`src/rtl/seq_multiplier_if.sv`:
```
// Operand/result bundle between the EX-stage operand path and the iterative multiplier.
// The master side issues requests; the slave side is the multiplier.
interface seq_multiplier_if #(
  parameter int WIDTH = 32
) ();
  logic             start;
  logic             signed_op;
  logic [WIDTH-1:0] A;
  logic [WIDTH-1:0] B;
  logic             busy;
  logic             done;
  logic [WIDTH-1:0] HI;
  logic [WIDTH-1:0] LO;

  modport master (
    output start, signed_op, A, B,
    input  busy, done, HI, LO
  );

  modport slave (
    input  start, signed_op, A, B,
    output busy, done, HI, LO
  );
endinterface

```
`src/rtl/seq_multiplier.sv`:
```
// Iterative shift-add MULT/MULTU: one add-and-shift step per clock on operand magnitudes,
// sign fixed up on completion, 2*WIDTH-bit product presented as HI/LO.
module seq_multiplier #(
  parameter int WIDTH = 32
) (
  input  logic             clk,
  input  logic             rst_n,
  seq_multiplier_if.slave  bus
);
  localparam int CW = $clog2(WIDTH) + 1;

  typedef enum logic [1:0] {IDLE, RUN, DONE} state_t;

  state_t             state_reg, state_next;
  logic [CW-1:0]      count_reg;
  logic [2*WIDTH:0]   acc_reg;
  logic [WIDTH-1:0]   mcand_reg;
  logic               neg_res_reg;
  logic [WIDTH-1:0]   hi_reg, lo_reg;

  logic               load, busy, done, last_step;
  logic [WIDTH-1:0]   a_mag, b_mag;
  logic [WIDTH:0]     upper;
  logic [2*WIDTH:0]   acc_step;
  logic [2*WIDTH-1:0] product;

  always_ff @(posedge clk or negedge rst_n) begin
    if (!rst_n) state_reg <= IDLE;
    else        state_reg <= state_next;
  end

  always_comb begin
    state_next = state_reg;
    load       = 1'b0;
    busy       = 1'b0;
    done       = 1'b0;
    last_step  = (count_reg == CW'(WIDTH - 1));
    case (state_reg)
      IDLE: begin
        if (bus.start) begin
          load       = 1'b1;
          state_next = RUN;
        end
      end
      RUN: begin
        busy = 1'b1;
        if (last_step) state_next = DONE;
      end
      DONE: begin
        done = 1'b1;
        if (bus.start) begin
          load       = 1'b1;
          state_next = RUN;
        end else begin
          state_next = IDLE;
        end
      end
      default: state_next = IDLE;
    endcase
  end

  // Multiply magnitudes; -MIN wraps to MIN, which is the right unsigned magnitude.
  always_comb begin
    a_mag    = (bus.signed_op & bus.A[WIDTH-1]) ? -bus.A : bus.A;
    b_mag    = (bus.signed_op & bus.B[WIDTH-1]) ? -bus.B : bus.B;
    upper    = {acc_reg[2*WIDTH], acc_reg[2*WIDTH-1:WIDTH]}
             + (acc_reg[0] ? {1'b0, mcand_reg} : {(WIDTH+1){1'b0}});
    acc_step = {1'b0, upper, acc_reg[WIDTH-1:1]};
    product  = neg_res_reg ? -acc_step[2*WIDTH-1:0] : acc_step[2*WIDTH-1:0];
  end

  always_ff @(posedge clk or negedge rst_n) begin
    if (!rst_n) begin
      count_reg   <= '0;
      acc_reg     <= '0;
      mcand_reg   <= '0;
      neg_res_reg <= 1'b0;
      hi_reg      <= '0;
      lo_reg      <= '0;
    end else if (load) begin
      count_reg   <= '0;
      acc_reg     <= {1'b0, {WIDTH{1'b0}}, b_mag};
      mcand_reg   <= a_mag;
      neg_res_reg <= bus.signed_op & (bus.A[WIDTH-1] ^ bus.B[WIDTH-1]);
    end else if (busy) begin
      count_reg <= count_reg + CW'(1);
      acc_reg   <= acc_step;
      // The final step's sum feeds the result registers directly so HI/LO line up with done.
      if (last_step) begin
        hi_reg <= product[2*WIDTH-1:WIDTH];
        lo_reg <= product[WIDTH-1:0];
      end
    end
  end

  assign bus.busy = busy;
  assign bus.done = done;
  assign bus.HI   = hi_reg;
  assign bus.LO   = lo_reg;
endmodule

```
`src/flat_wrapper.sv`:
```
// flat-port wrapper written by rule: the top's interface ports become plain ports
module seq_multiplier_flat 
#(
  parameter int WIDTH = 32
)
  (clk, rst_n, bus_start, bus_signed_op, bus_A, bus_B, bus_busy, bus_done, bus_HI, bus_LO);
  seq_multiplier_if #(.WIDTH(WIDTH)) bus_i ();
  input  logic clk;
  input  logic rst_n;
  input wire logic [$bits(bus_i.start)-1:0] bus_start;
  input wire logic [$bits(bus_i.signed_op)-1:0] bus_signed_op;
  input wire logic [$bits(bus_i.A)-1:0] bus_A;
  input wire logic [$bits(bus_i.B)-1:0] bus_B;
  output wire logic [$bits(bus_i.busy)-1:0] bus_busy;
  output wire logic [$bits(bus_i.done)-1:0] bus_done;
  output wire logic [$bits(bus_i.HI)-1:0] bus_HI;
  output wire logic [$bits(bus_i.LO)-1:0] bus_LO;
  assign bus_i.start = bus_start;
  assign bus_i.signed_op = bus_signed_op;
  assign bus_i.A = bus_A;
  assign bus_i.B = bus_B;
  assign bus_busy = bus_i.busy;
  assign bus_done = bus_i.done;
  assign bus_HI = bus_i.HI;
  assign bus_LO = bus_i.LO;
  seq_multiplier #(.WIDTH(WIDTH)) u_core (.clk(clk), .rst_n(rst_n), .bus(bus_i));
endmodule
```
`config.mk`:
```
export PLATFORM = asap7
export DESIGN_NAME = seq_multiplier_flat
export DESIGN_NICKNAME = d
export VERILOG_FILES = /design/src/rtl/seq_multiplier_if.sv /design/src/rtl/seq_multiplier.sv /design/src/flat_wrapper.sv
export SDC_FILE = /design/constraint.sdc
export NUM_CORES = 1
export LEC_CHECK = 0
export ABC_AREA = 0
export BUFFER_PORTS_ARGS = -buffer_cell BUFx2_ASAP7_75t_R
export CAP_MARGIN = 10
export CORE_UTILIZATION = 30
export CORNER = TC
export DETAILED_ROUTE_END_ITERATION = 12
export HOLD_SLACK_MARGIN = 12.0
export PLACE_DENSITY = 0.53
export SYNTH_ARGS = -nofsm -noshare
export SYNTH_HDL_FRONTEND = slang
export SYNTH_SLANG_ARGS = --single-unit
```
`constraint.sdc`:
```
# times in ps, capacitances in fF
create_clock -name clk -period 940 [get_ports clk]
set_input_delay 188 -clock clk [delete_from_list [all_inputs] [get_ports clk]]
set_output_delay 188 -clock clk [all_outputs]
set_load 3 [all_outputs]
```
==> out/summary.md, run 1 <==
Global routing finished with a remaining overflow of 0. After floorplanning, the core was sized to cover 717.4 sq um. Sorting the synthesized cells by area gives the leading types as DFFASRHQNx1 30%, XNOR2x2 7.8%, AO21x1 5.7%. Once detail routing completed, the nets flagged for antenna violations numbered 0. The upper clock frequency limit was 1474 MHz; the iteration count of the initial detailed-routing pass was 4. The actual transition at the worst max-transition pin came out at 289.8 ps.

After synthesis the netlist holds a flip-flop and latch count of 169. Half-perimeter wire length after placement: 4199 um. Walking the worst path, the cells encountered are BUFx10 -> OR2x2 -> AO221x1 -> AO32x1 -> AOI22x1 -> AO221x1 -> XNOR2x2 -> AND3x1 -> AND5x1 -> AND5x1 -> OA211x2 -> OA31x2.

Sorting the synthesized cells by how often they occur yields 169 x DFFASRHQNx1, 141 x AO21x1, 131 x INVx1, 123 x BUFx2, 114 x OA21x2. After clock tree synthesis, the clock-pin slew on the worst setup and hold paths is 16 ps. For this block, the initial DRC count from the detailed router was 419. The routed via count was 16.20k; the final critical path time including I/O delays and setup was 678.2 ps. For the number of global-route vias before repair, the log shows 14.31k. Clock tree synthesis selected as its root buffer the cell BUFx8. The run gives 99 as the cell row count. Compared with the post-synthesis result, the final layout area differs by 11.37%. The worst hold margin is 59.04 ps, and the average cell area after synthesis is 0.1315 sq um. The die is 28.87 um wide.

The number of failing setup endpoints in the final timing report was 0. The final critical path takes up 72.15% of the cycle. At the placement stage, the worst setup path has a slack of 231.1 ps. With fillers left out, the area of the finished cells amounts to 241.3 sq um.

Critical path launch point type: a flop. The later pin in the worst-skew pair is clocked with a latency of 86 ps. TritonCTS built the clock tree.

Counting every sink on the clock net gives 169. The global-route wire length before repair was 8242 um; the leakage power summed over all cells was 166.3 nW. The number of different library cells used by synthesis comes to 41. On the worst path, the slowest cell contributes a delay of 96 ps. Remaining design rule violation count: 0.

Among all cell types in the netlist, the one instantiated most often is DFFASRHQNx1. Setup repair after global routing left no endpoint under its margin. Once the clock tree was built, the setup fixing pass inserted 0 buffers.

The number of hold buffers added after cts was 0; the number of gates resized after cts was 0. The predominant post-synthesis flop cell is DFFASRHQNx1. The run gives 2.418 mW as the total power.

Along the worst path, the maximum fanout reaches 106. The final RePlAce weighted congestion is 0.5698. Data arrival time at the worst-slack endpoint: 739 ps. Once layout is complete, the utilization of the core stands at 33.63%. The count of mapped cells out of synthesis is 1647.

The tools report the setup TNS as 0 ps. The hold violation count in the final report is 0. In this run the power density over the cells is 10020 mW/mm^2. The critical path class is flop to flop. The biggest area contributor in the post-synthesis netlist is DFFASRHQNx1.

Once the floorplan was initialized, standard cells occupied 30.20% of the core. The count of max-cap constraint violations is 0. The run gives 9.333 ps as the final clock skew. 134 I/O pins were placed.

In this run the number of H-tree levels came out at 4. The post-synthesis instance area is 216.6 sq um. The tools report the count of placed standard cells including taps as 2074. In the routed layout, each cell is associated on average with a via count of 7.691. Data on the critical path is required at its endpoint by 1001 ps. The largest individual stage delay along the critical path comes from the cell DFFASRHQNx1. For flop-to-flop paths, the worst setup slack is 262 ps. The share of flip-flops with an asynchronous set or reset works out to 100.0%.

The smallest setup slack after layout was 261.8 ps. Global routing consumed, over all layers together, 7.899% of the routing resources. The path class of the tightest hold or removal check is flop to flop. The number of inserted diodes was 0. The max-slew violation count was 0; the placed cell area was 232.3 sq um. Across the VDD grid, the largest voltage drop is 3.491 mV. For the final instance count without filler cells, the log shows 2106. The share of the Yosys chip area taken by registers is 29.57%. The fraction of final layout cells with drive strength greater than 1 was 34.77%; the number of nets in the layout was 1914. The register with the most flip-flops in the layout has 64 of them. The die covers 833.5 sq um. Counting the buffers created by CTS gives 17. The run finished with clean final reports. Counting along the longest clock path gives a buffer depth of 2. The worst pin sits at a relative slew slack of 9.432%. For the largest net degree at the start of global routing, the log shows 107. The area fraction of the dominant cell type after synthesis is 29.57%. The worst setup path is captured at a flop. The total number of yosys warnings was 1. The floorplan step set the die height to 28.87 um. Dividing the detail-routed wire length by the instance count gives 2.611 um. Input and output buffers added on the ports amount to 133. After detailed routing, the total wire length is 5498 um.
-- routing by layer --
| layer | track usage [%] | wire (um) | vias to the layer above |
|---|---|---|---|
| M7 | 0 | 0 | - |
| M6 | 0 | 3 | 0 |
| M5 | 2.090 | 159 | 2 |
| M4 | 1.813 | 345 | 116 |
| M3 | 14.75 | 2565 | 746 |
| M2 | 20.09 | 2424 | 9313 |
| M1 | - | - | 6020 |
-- kinds of logic (layout without fill, tap and decap cells) --
kind of cell             after synthesis  in the layout  synth area share, %
adder cells (fa/ha/maj)               10             10               0.6394
AO/OA/AOI/OAI                        471            471                25.29
flip-flops                           169            169                29.57
buffers and inverters                263            306                7.148
AND/OR/NAND/NOR                      558            558                24.37
other                                  1            169              0.02019
XOR/XNOR                             175            175                12.96
-- worst paths after layout --
| kind | startpoint | endpoint | cells past startpoint |
|---|---|---|---|
| min in group asynchronous | rst_n | u_core.mcand_reg[23]$_DFFE_PN0P_ | 1 |
| min reg2reg | u_core.count_reg[5]$_DFFE_PN0P_ | u_core.count_reg[5]$_DFFE_PN0P_ | 1 |
| max in group asynchronous | rst_n | u_core.acc_reg[9]$_DFFE_PN0P_ | 2 |
| max reg2reg | u_core.acc_reg[0]$_DFFE_PN0P_ | u_core.bus.HI[31]$_DFFE_PN0P_ | 12 |
| min | u_core.count_reg[5]$_DFFE_PN0P_ | u_core.count_reg[5]$_DFFE_PN0P_ | 1 |
| max | u_core.acc_reg[0]$_DFFE_PN0P_ | u_core.bus.HI[31]$_DFFE_PN0P_ | 12 |
-- report_power, final --
group	switching [mW]	internal, mW	leakage [nW]
Clock	0.112	0.140	11.2
Combinational	0.816	0.797	126
Sequential	0.188	0.365	28.8
Total	1.12	1.30	166
-- cell type report --
class / instances / area [sq um]
repair buffers: 143 / 10.85
clock buffers: 19 / 5.686
well taps: 248 / 7.232
multi-input cells: 1214 / 137.1
tie cells: 169 / 7.392
clock inverters: 13 / 3.251
flip-flops and latches: 169 / 64.06
fillers: 3524 / 476.1
inverters: 131 / 5.745
-- critical path, delay by kind of cell (launching register included) --
kind	cells	cell delay (ps)
flops	1	96
xor+xnor	1	43
buf+inv	1	53
compound gates	6	226
simple gates	4	192
-- layout by cell type (no fill, tap or decap), types with 10 or more instances in the layout --
cell	synthesis	routed
OR2x2	46	46
OR4x1	33	33
BUFx2	123	132
AND3x1	77	77
AND4x1	42	42
XOR2x2	69	69
NOR2x1	53	53
NOR3x1	15	15
AO21x1	141	140
OA211x2	27	27
INVx1	131	130
XNOR2x2	106	106
TIEHIx1	1	169
OAI21x1	46	46
OR3x1	81	81
DFFASRHQNx1	169	169
AOI21x1	26	26
BUFx16f	0	16
OAI22x1	54	54
AND2x2	55	55
NAND2x1	108	108
AND5x1	21	21
OR5x1	19	19
AO31x2	10	10
OA21x2	114	114
Power figures use the tool's default switching activity.
==> run 2, diff against run 1 <==
- PLACE_DENSITY: 0.53 -> 0.54
- clock period: 940 -> 570 ps (I/O delays scaled with it)
==> out/summary.md, run 2 (synthesis gave the netlist of run 1 again) <==
The iteration count of the initial detailed-routing pass is 4 (unchanged), and the count of boundary I/O pins is 134 (unchanged). The tools report the cell chosen for the clock root as BUFx8 (unchanged). The total power density per cell area was 16860 mW/mm^2 (was 10020 mW/mm^2); the flip-flop count of the largest register, all copies and words added was 64 (unchanged). The max-slew violation count came out at 0 (unchanged). The run gives 1999 (was 1914) as the number of nets in the layout. The run gives 717.4 sq um (unchanged) as the area of the core. Fraction of final layout cells with drive strength greater than 1: 38.50% (was 34.77%). The height of the die was 28.87 um (unchanged); the wire length reported by the detailed router was 5636 um (was 5498 um). The post-placement setup slack is -15.94 ps (was 231.1 ps), and the setup TNS is -30.44 ps (was 0 ps). The tools report the leakage power summed over all cells as 179.8 nW (was 166.3 nW).

The end-of-flow core utilization was 34.97% (was 33.63%). The post-route M2 wirelength came out at 2417 um (was 2424 um). The tools report the insertion delay to the later sink of the worst-skew pair as 85 ps (was 86 ps). Setup repair after global routing could not meet its margin everywhere. The tools report the final clock skew as 8.138 ps (was 9.333 ps). The worst hold margin is 18.99 ps (was 59.04 ps). The global routing usage summed across all routing layers came out at 8.042% (was 7.899%).

The remaining design rule violation count was 0 (unchanged). Die boundary width: 28.87 um (unchanged). The mean number of vias per cell came out at 7.618 (was 7.691). The final cycle utilization of the critical path works out to 101.6% (was 72.15%). The number of buffers inserted during clock tree synthesis was 17 (unchanged). The number of failing setup endpoints in the final timing report was 5 (was 0); the clock transition at the register clock pins on the worst setup and hold paths after CTS was 16 ps (about the same). CP cell instances: BUFx10 -> BUFx10 -> OR2x2 -> OA33x2 -> AO31x2 -> AND4x1 -> OA211x2 -> AO21x1 -> XNOR2x2 -> OA211x2 -> AND4x1 -> OR4x1 -> OA211x2 (was BUFx10 -> OR2x2 -> AO221x1 -> AO32x1 -> AOI22x1 -> AO221x1 -> XNOR2x2 -> AND3x1 -> AND5x1 -> AND5x1 -> OA211x2 -> OA31x2).

The number of global-route vias before repair was 14.59k (was 14.31k); the actual transition at the worst max-transition pin was 309.3 ps (was 289.8 ps). The number of buffers added on ports was 133 (unchanged); the length of routed M3 wiring was 2671 um (was 2565 um). The library cell contributing the largest single delay on the critical path is DFFASRHQNx1 (unchanged). The critical path launch point type was a flop (unchanged).

The half-perimeter wire length after placement came out at 4359 um (was 4199 um). The area taken by flip-flops and latches is 64.06 sq um (unchanged). Average wire length per cell after detail routing: 2.572 um (was 2.611 um).

The run gives 643 ps (was 1001 ps) as the data required time at the worst endpoint. For the count of max-cap constraint violations, the log shows 0 (unchanged). The starting density of the core was 30.20% (unchanged); the count of placed standard cells including taps was 2154 (was 2074). The run gives 8401 um (was 8242 um) as the global-route wire length before repair.

The checks that failed: negative setup slack. The final critical path time including I/O delays and setup was 578.8 ps (was 678.2 ps). The critical path capture point type is a flop (unchanged). The critical path class was flop to flop (unchanged).

The run gives 0.5798 (was 0.5698) as the final RePlAce weighted congestion. Top library cells by usage in the layout, fill and taps aside: 169 x DFFASRHQNx1, 169 x TIEHIx1, 140 x AO21x1 (unchanged). For the cell row count, the log shows 99 (unchanged).

The critical-path maximum fanout is 52 (was 106), and the largest stage delay on the critical path is 68 ps (was 96 ps). The logs give 4.230 mW (was 2.418 mW) for the total power and 2191 (was 2106) for the final instance count without filler cells. The tools report the clock sink count as 169 (unchanged). The run gives 0 (unchanged) as the global-route congestion overflow total.

The routed via count came out at 16.69k (was 16.20k). The worst path buffer plus inverter count was 2 (was 1); the H-tree level count was 4 (unchanged). For the placed cell area, the log shows 241.3 sq um (was 232.3 sq um).

For the layout filler cell count, the log shows 3555 (was 3524). The number of inserted diodes is 0 (unchanged), and the area added between synthesis and finish is 15.80% (was 11.37%). Top cell family by delay on the critical path: compound AO/OA/AOI/OAI gates (unchanged). Class of the worst hold path: input port to async pin (was flop to flop). Hold violation count in the final report: 0 (unchanged). The number of cell instances on the worst register-to-register path was 13 (was 12); the worst-case clock buffer depth was 2 (unchanged). The worst relative slew slack is 3.348% (was 9.432%).

The upper clock frequency limit came out at 1728 MHz (was 1474 MHz). The run gives -8.841 ps (was 261.8 ps) as the smallest setup slack after layout. TritonCTS built the clock tree. The logs give 94 (was 107) for the largest net degree at the start of global routing and 0 (unchanged) for the number of antenna-violating nets in the routed design. For the starting DRC count in detailed routing, the log shows 389 (was 419).

Final design area excluding fillers: 250.8 sq um (was 241.3 sq um). The overall die area was 833.5 sq um (unchanged). The data arrival time at the worst-slack endpoint was 652 ps (was 739 ps).

The flow ran to the end, but the final reports show violations. The run gives 6.479 mV (was 3.491 mV) as the worst supply voltage drop on vdd. Among the stages of the critical path, the cell type that occurs most often is OA211x2.

The M4 wirelength from detailed routing was 397 um (was 345 um). The multi-input gate area in the final layout is 138.7 sq um (was 137.1 sq um), and the number of cells on the critical path is 13 (was 12).
-- run 2: changes by cell type in the layout (fill, tap and decap cells not counted), sizes merged --
cell / delta
INV: +1
BUF: +84
-- run 2: timing repair --
action,4_1_cts,5_1_grt
cloned,1,0
hold buffers,0,0
endpoints found under the setup margin,12,12
resized for setup,6,4
setup buffers,1,3
pin swaps,3,4
-- run 2: cell type report --
| class | instances | share of cell area [%] |
|---|---|---|
| Multi-Input combinational cell | 1214 | 55.29 |
| Tie cell | 169 | 2.947 |
| Tap cell | 248 | 2.883 |
| Timing Repair Buffer | 228 | 7.527 |
| Clock buffer | 18 | 2.185 |
| Sequential cell | 169 | 25.54 |
| Inverter | 131 | 2.302 |
| Clock inverter | 14 | 1.331 |
-- run 2: where the power goes --
group	switching [mW]	internal [mW]	total, mW
registers	0.251	0.602	0.852
logic	1.48	1.49	2.97
clock network	0.184	0.224	0.408
total	1.91	2.32	4.23
-- run 2: final timing paths --
| check | start | endpoint | slack, ps |
|---|---|---|---|
| worst max-delay path | u_core.acc_reg[0]$_DFFE_PN0P_ | u_core.bus.HI[27]$_DFFE_PN0P_ | -9 |
| worst min register to register | u_core.count_reg[5]$_DFFE_PN0P_ | u_core.count_reg[5]$_DFFE_PN0P_ | 60 |
| worst min-delay path | rst_n | u_core.mcand_reg[27]$_DFFE_PN0P_ | 19 |
| min in group clk | u_core.count_reg[5]$_DFFE_PN0P_ | u_core.count_reg[5]$_DFFE_PN0P_ | 60 |
| worst max register to register | u_core.acc_reg[0]$_DFFE_PN0P_ | u_core.bus.HI[27]$_DFFE_PN0P_ | -9 |
| max in group asynchronous | rst_n | u_core.acc_reg[16]$_DFFE_PN0P_ | 412 |
-- run 2: layer usage --
metal / up-vias / track usage, % / share of wire [%]
M4: 117 / 1.863 / 7.0
M3: 775 / 15.40 / 47
M5: 0 / 1.985 / 2.6
M6: 0 / 0 / 0
M2: 9608 / 20.10 / 43
M1: 6190 / - / -
M7: - / 0 / 0
==> run 3, diff against run 2 <==
- CORE_UTILIZATION: 30 -> 50
- PLACE_DENSITY: 0.54 -> 0.78
==> out/summary.md, run 3 (synthesis gave the netlist of run 1 again) <==
The mean number of vias per cell came out at 8.012 (was 7.618). The number of global-route vias before repair was 14.68k (was 14.59k). The number of buffers added on ports came out at 133 (unchanged).

Number of hold buffers added after cts: 0 (unchanged). Launching instance or port of the critical path: u_core.acc_reg[0]$_DFFE_PN0P_ (unchanged). The final critical path time including I/O delays and setup is 562.6 ps (was 578.8 ps), and the worst path buffer plus inverter count is 2 (unchanged). The critical-path maximum fanout came out at 5 (was 52). Class of the worst hold path: input port to async pin (unchanged).

The tools report the cell chosen for the clock root as BUFx4 (was BUFx8). The run gives 17.79% (was 3.348%) as the worst relative slew slack. Setup repair after global routing could not meet its margin everywhere.

The run gives 72.3% (was 70.2%) as the share of total power in combinational logic. The logs give 76 (was 99) for the cell row count and 17 (unchanged) for the number of buffers inserted during clock tree synthesis. The worst supply voltage drop on vdd is 6.518 mV (was 6.479 mV), and the final cycle utilization of the critical path is 98.71% (was 101.6%).

The data arrival time at the worst-slack endpoint is 633 ps (was 652 ps). The max-slew violation count was 0 (unchanged). Endpoint of the worst register-to-register path: u_core.bus.HI[31]$_DFFE_PN0P_ (was u_core.bus.HI[27]$_DFFE_PN0P_). The run gives 4 (unchanged) as the H-tree level count. The library cell contributing the largest single delay on the critical path is DFFASRHQNx1 (unchanged). The clock transition at the register clock pins on the worst setup and hold paths after CTS is 20 ps (was 16 ps), and the layout filler cell count is 2186 (was 3555). The tools report the count of max-cap constraint violations as 0 (unchanged). The hold violation count in the final report was 0 (unchanged). CP cell instances: BUFx6f -> BUFx6f -> NOR2x2 -> FAx1 -> OR4x1 -> OA21x2 -> AO32x2 -> AOI22x1 -> AO221x2 -> XNOR2x2 -> AND3x4 -> AND5x2 -> AND5x2 -> OA211x2 -> OA31x2 (was BUFx10 -> BUFx10 -> OR2x2 -> OA33x2 -> AO31x2 -> AND4x1 -> OA211x2 -> AO21x1 -> XNOR2x2 -> OA211x2 -> AND4x1 -> OR4x1 -> OA211x2). The fraction of final layout cells with drive strength greater than 1 was 39.58% (was 38.50%); the largest stage delay on the critical path was 66 ps (was 68 ps). The area of the core came out at 425.5 sq um (was 717.4 sq um).

The critical path class was flop to flop (unchanged). The actual transition at the worst max-transition pin was 263.1 ps (was 309.3 ps); the M4 track demand over resource was 2.287% (was 1.863%). The critical path capture point type was a flop (unchanged). The logs give 1777 MHz (was 1728 MHz) for the upper clock frequency limit and 0 (unchanged) for the remaining design rule violation count. Top library cells by usage in the layout, fill and taps aside: 169 x DFFASRHQNx1, 169 x TIEHIx1, 139 x AO21x1 (was 169 x DFFASRHQNx1, 169 x TIEHIx1, 140 x AO21x1). The share of power burned in registers is 20.5% (was 20.1%).

Number of nets in the layout: 2024 (was 1999). The insertion delay to the later sink of the worst-skew pair is 91 ps (was 85 ps). The run finished with clean final reports.

The count of placed standard cells including taps was 2056 (was 2154); the setup slack of the most critical reg-to-reg path was 7 ps (was -9 ps). The logs give 2120 (was 2191) for the final instance count without filler cells and 11.39% (was 8.042%) for the global routing usage summed across all routing layers. The number of antenna-violating nets in the routed design is 0 (unchanged).

For the iteration count of the initial detailed-routing pass, the log shows 4 (unchanged). The area added between synthesis and finish came out at 14.59% (was 15.80%). The number of failing setup endpoints in the final timing report came out at 0 (was 5).

The busiest layer in global routing was M2 (unchanged). The worst hold margin is 29.81 ps (was 18.99 ps). The switching portion of total power is 44.84% (was 45.21%). The clock sink count is 169 (unchanged), and the number of cell instances on the worst register-to-register path is 15 (was 13).

The run gives 2 (unchanged) as the worst-case clock buffer depth. For the count of boundary I/O pins, the log shows 134 (unchanged). TritonCTS built the clock tree. The power share of the clock group is 7.3% (was 9.7%), and the number of cells on the critical path is 15 (was 13). The top cell family by delay on the critical path is compound AO/OA/AOI/OAI gates (unchanged). The tools report the overall die area as 520.5 sq um (was 833.5 sq um).

The starting density of the core is 50.91% (was 30.20%), and the final RePlAce weighted congestion is 0.6058 (was 0.5798). The wire length reported by the detailed router is 5123 um (was 5636 um). The largest net degree at the start of global routing was 111 (was 94); the leakage power summed over all cells was 180.5 nW (was 179.8 nW).

The run gives 0 (unchanged) as the number of inserted diodes. The critical path launch point type was a flop (unchanged). The global-route congestion overflow total was 0 (unchanged); the average wire length per cell after detail routing was 2.417 um (was 2.572 um). The tools report the data required time at the worst endpoint as 640 ps (was 643 ps). The tools report the origin of the critical flop-to-flop path as u_core.acc_reg[0]$_DFFE_PN0P_ (unchanged). The logs give 16.99k (was 16.69k) for the routed via count and 7773 um (was 8401 um) for the global-route wire length before repair. For the internal power contribution, the log shows 2.332 mW (was 2.317 mW).

The total net switching power came out at 1.896 mW (was 1.912 mW). The starting DRC count in detailed routing was 405 (was 389); the flip-flop count of the largest register, all copies and words added was 64 (unchanged). The total power density per cell area was 17030 mW/mm^2 (was 16860 mW/mm^2); the height of the die was 22.81 um (was 28.87 um).

The run gives 3835 um (was 4359 um) as the half-perimeter wire length after placement. The die boundary width is 22.81 um (was 28.87 um), and the global-route M3 utilization is 21.73% (was 15.40%). For the M2 track utilization from global routing, the log shows 29.25% (was 20.10%).

The final clock skew was 7.604 ps (was 8.138 ps).
## run 3: cell types whose count changed in the layout (fill, tap and decap cells not counted), moves of 2 or more
cell / delta
INVx2: -2
INVx3: +2
AND3x1: -2
BUFx10: +13
CKINVDCx6p67: -3
NAND2x1: -2
BUFx3: +26
CKINVDCx5p33: +2
BUFx16f: -15
INVx1: +2
NAND2x2: +2
CKINVDCx8: -3
## run 3: power groups by stage
stage	Clock [mW]	Combinational [mW]	Sequential (mW)
after global placement	0	2.86	0.863
after global routing	0.317	3.16	0.880
after floorplan	0	2.55	0.711
after CTS	0.307	2.90	0.861
final	0.307	3.05	0.866
after detailed placement	0	2.89	0.869
## run 3: repair_timing
item / 4_1_cts / 5_1_grt
endpoints found under the hold margin: 0 / 0
endpoints found under the setup margin: 0 / 7
resized for setup: 0 / 16
setup buffers: 0 / 30
## run 3: layout make-up
type	instances	area [sq um]	share of cell area, %
flip-flops and latches	169	64.06	25.81
well taps	152	4.432	1.786
clock inverters	14	2.581	1.040
tie cells	169	7.392	2.978
inverters	131	5.745	2.314
clock buffers	18	3.543	1.427
repair buffers	253	21.36	8.604
multi-input cells	1214	139.1	56.04
## run 3: worst max-delay path by stage
stage / end
after floorplan: u_core.bus.HI[27]$_DFFE_PN0P_
after CTS: u_core.bus.HI[27]$_DFFE_PN0P_
after global placement: u_core.acc_reg[30]$_DFFE_PN0P_
after global routing: u_core.bus.HI[31]$_DFFE_PN0P_
final: u_core.bus.HI[31]$_DFFE_PN0P_
after detailed placement: u_core.acc_reg[30]$_DFFE_PN0P_
## run 3: per-stage QoR
| step | setup WS, ps | power (mW) | TNS, ps | area, sq um | utilization (%) |
|---|---|---|---|---|---|
| after floorplan | -57.19 | 3.264 | -663.9 | 226.2 | - |
| after global placement | 5.833 | 3.726 | 0 | 238.3 | 56.01 |
| after detailed placement | 4.413 | 3.757 | 0 | 238.3 | 56.01 |
| after CTS | 8.931 | 4.066 | 0 | 244.5 | 57.45 |
| after global routing | -5.713 | 4.356 | -11.02 | 248.2 | 58.34 |
| final | 7.364 | 4.227 | 0 | 248.2 | 58.34 |
## run 3: routing by layer
metal	vias up	part of all wire, %	routed length, um
M1	6240	-	-
M2	9365	37	1892
M3	1261	47	2433
M4	119	13	672
M5	0	2.5	126
M6	0	0	0
M7	-	0	0
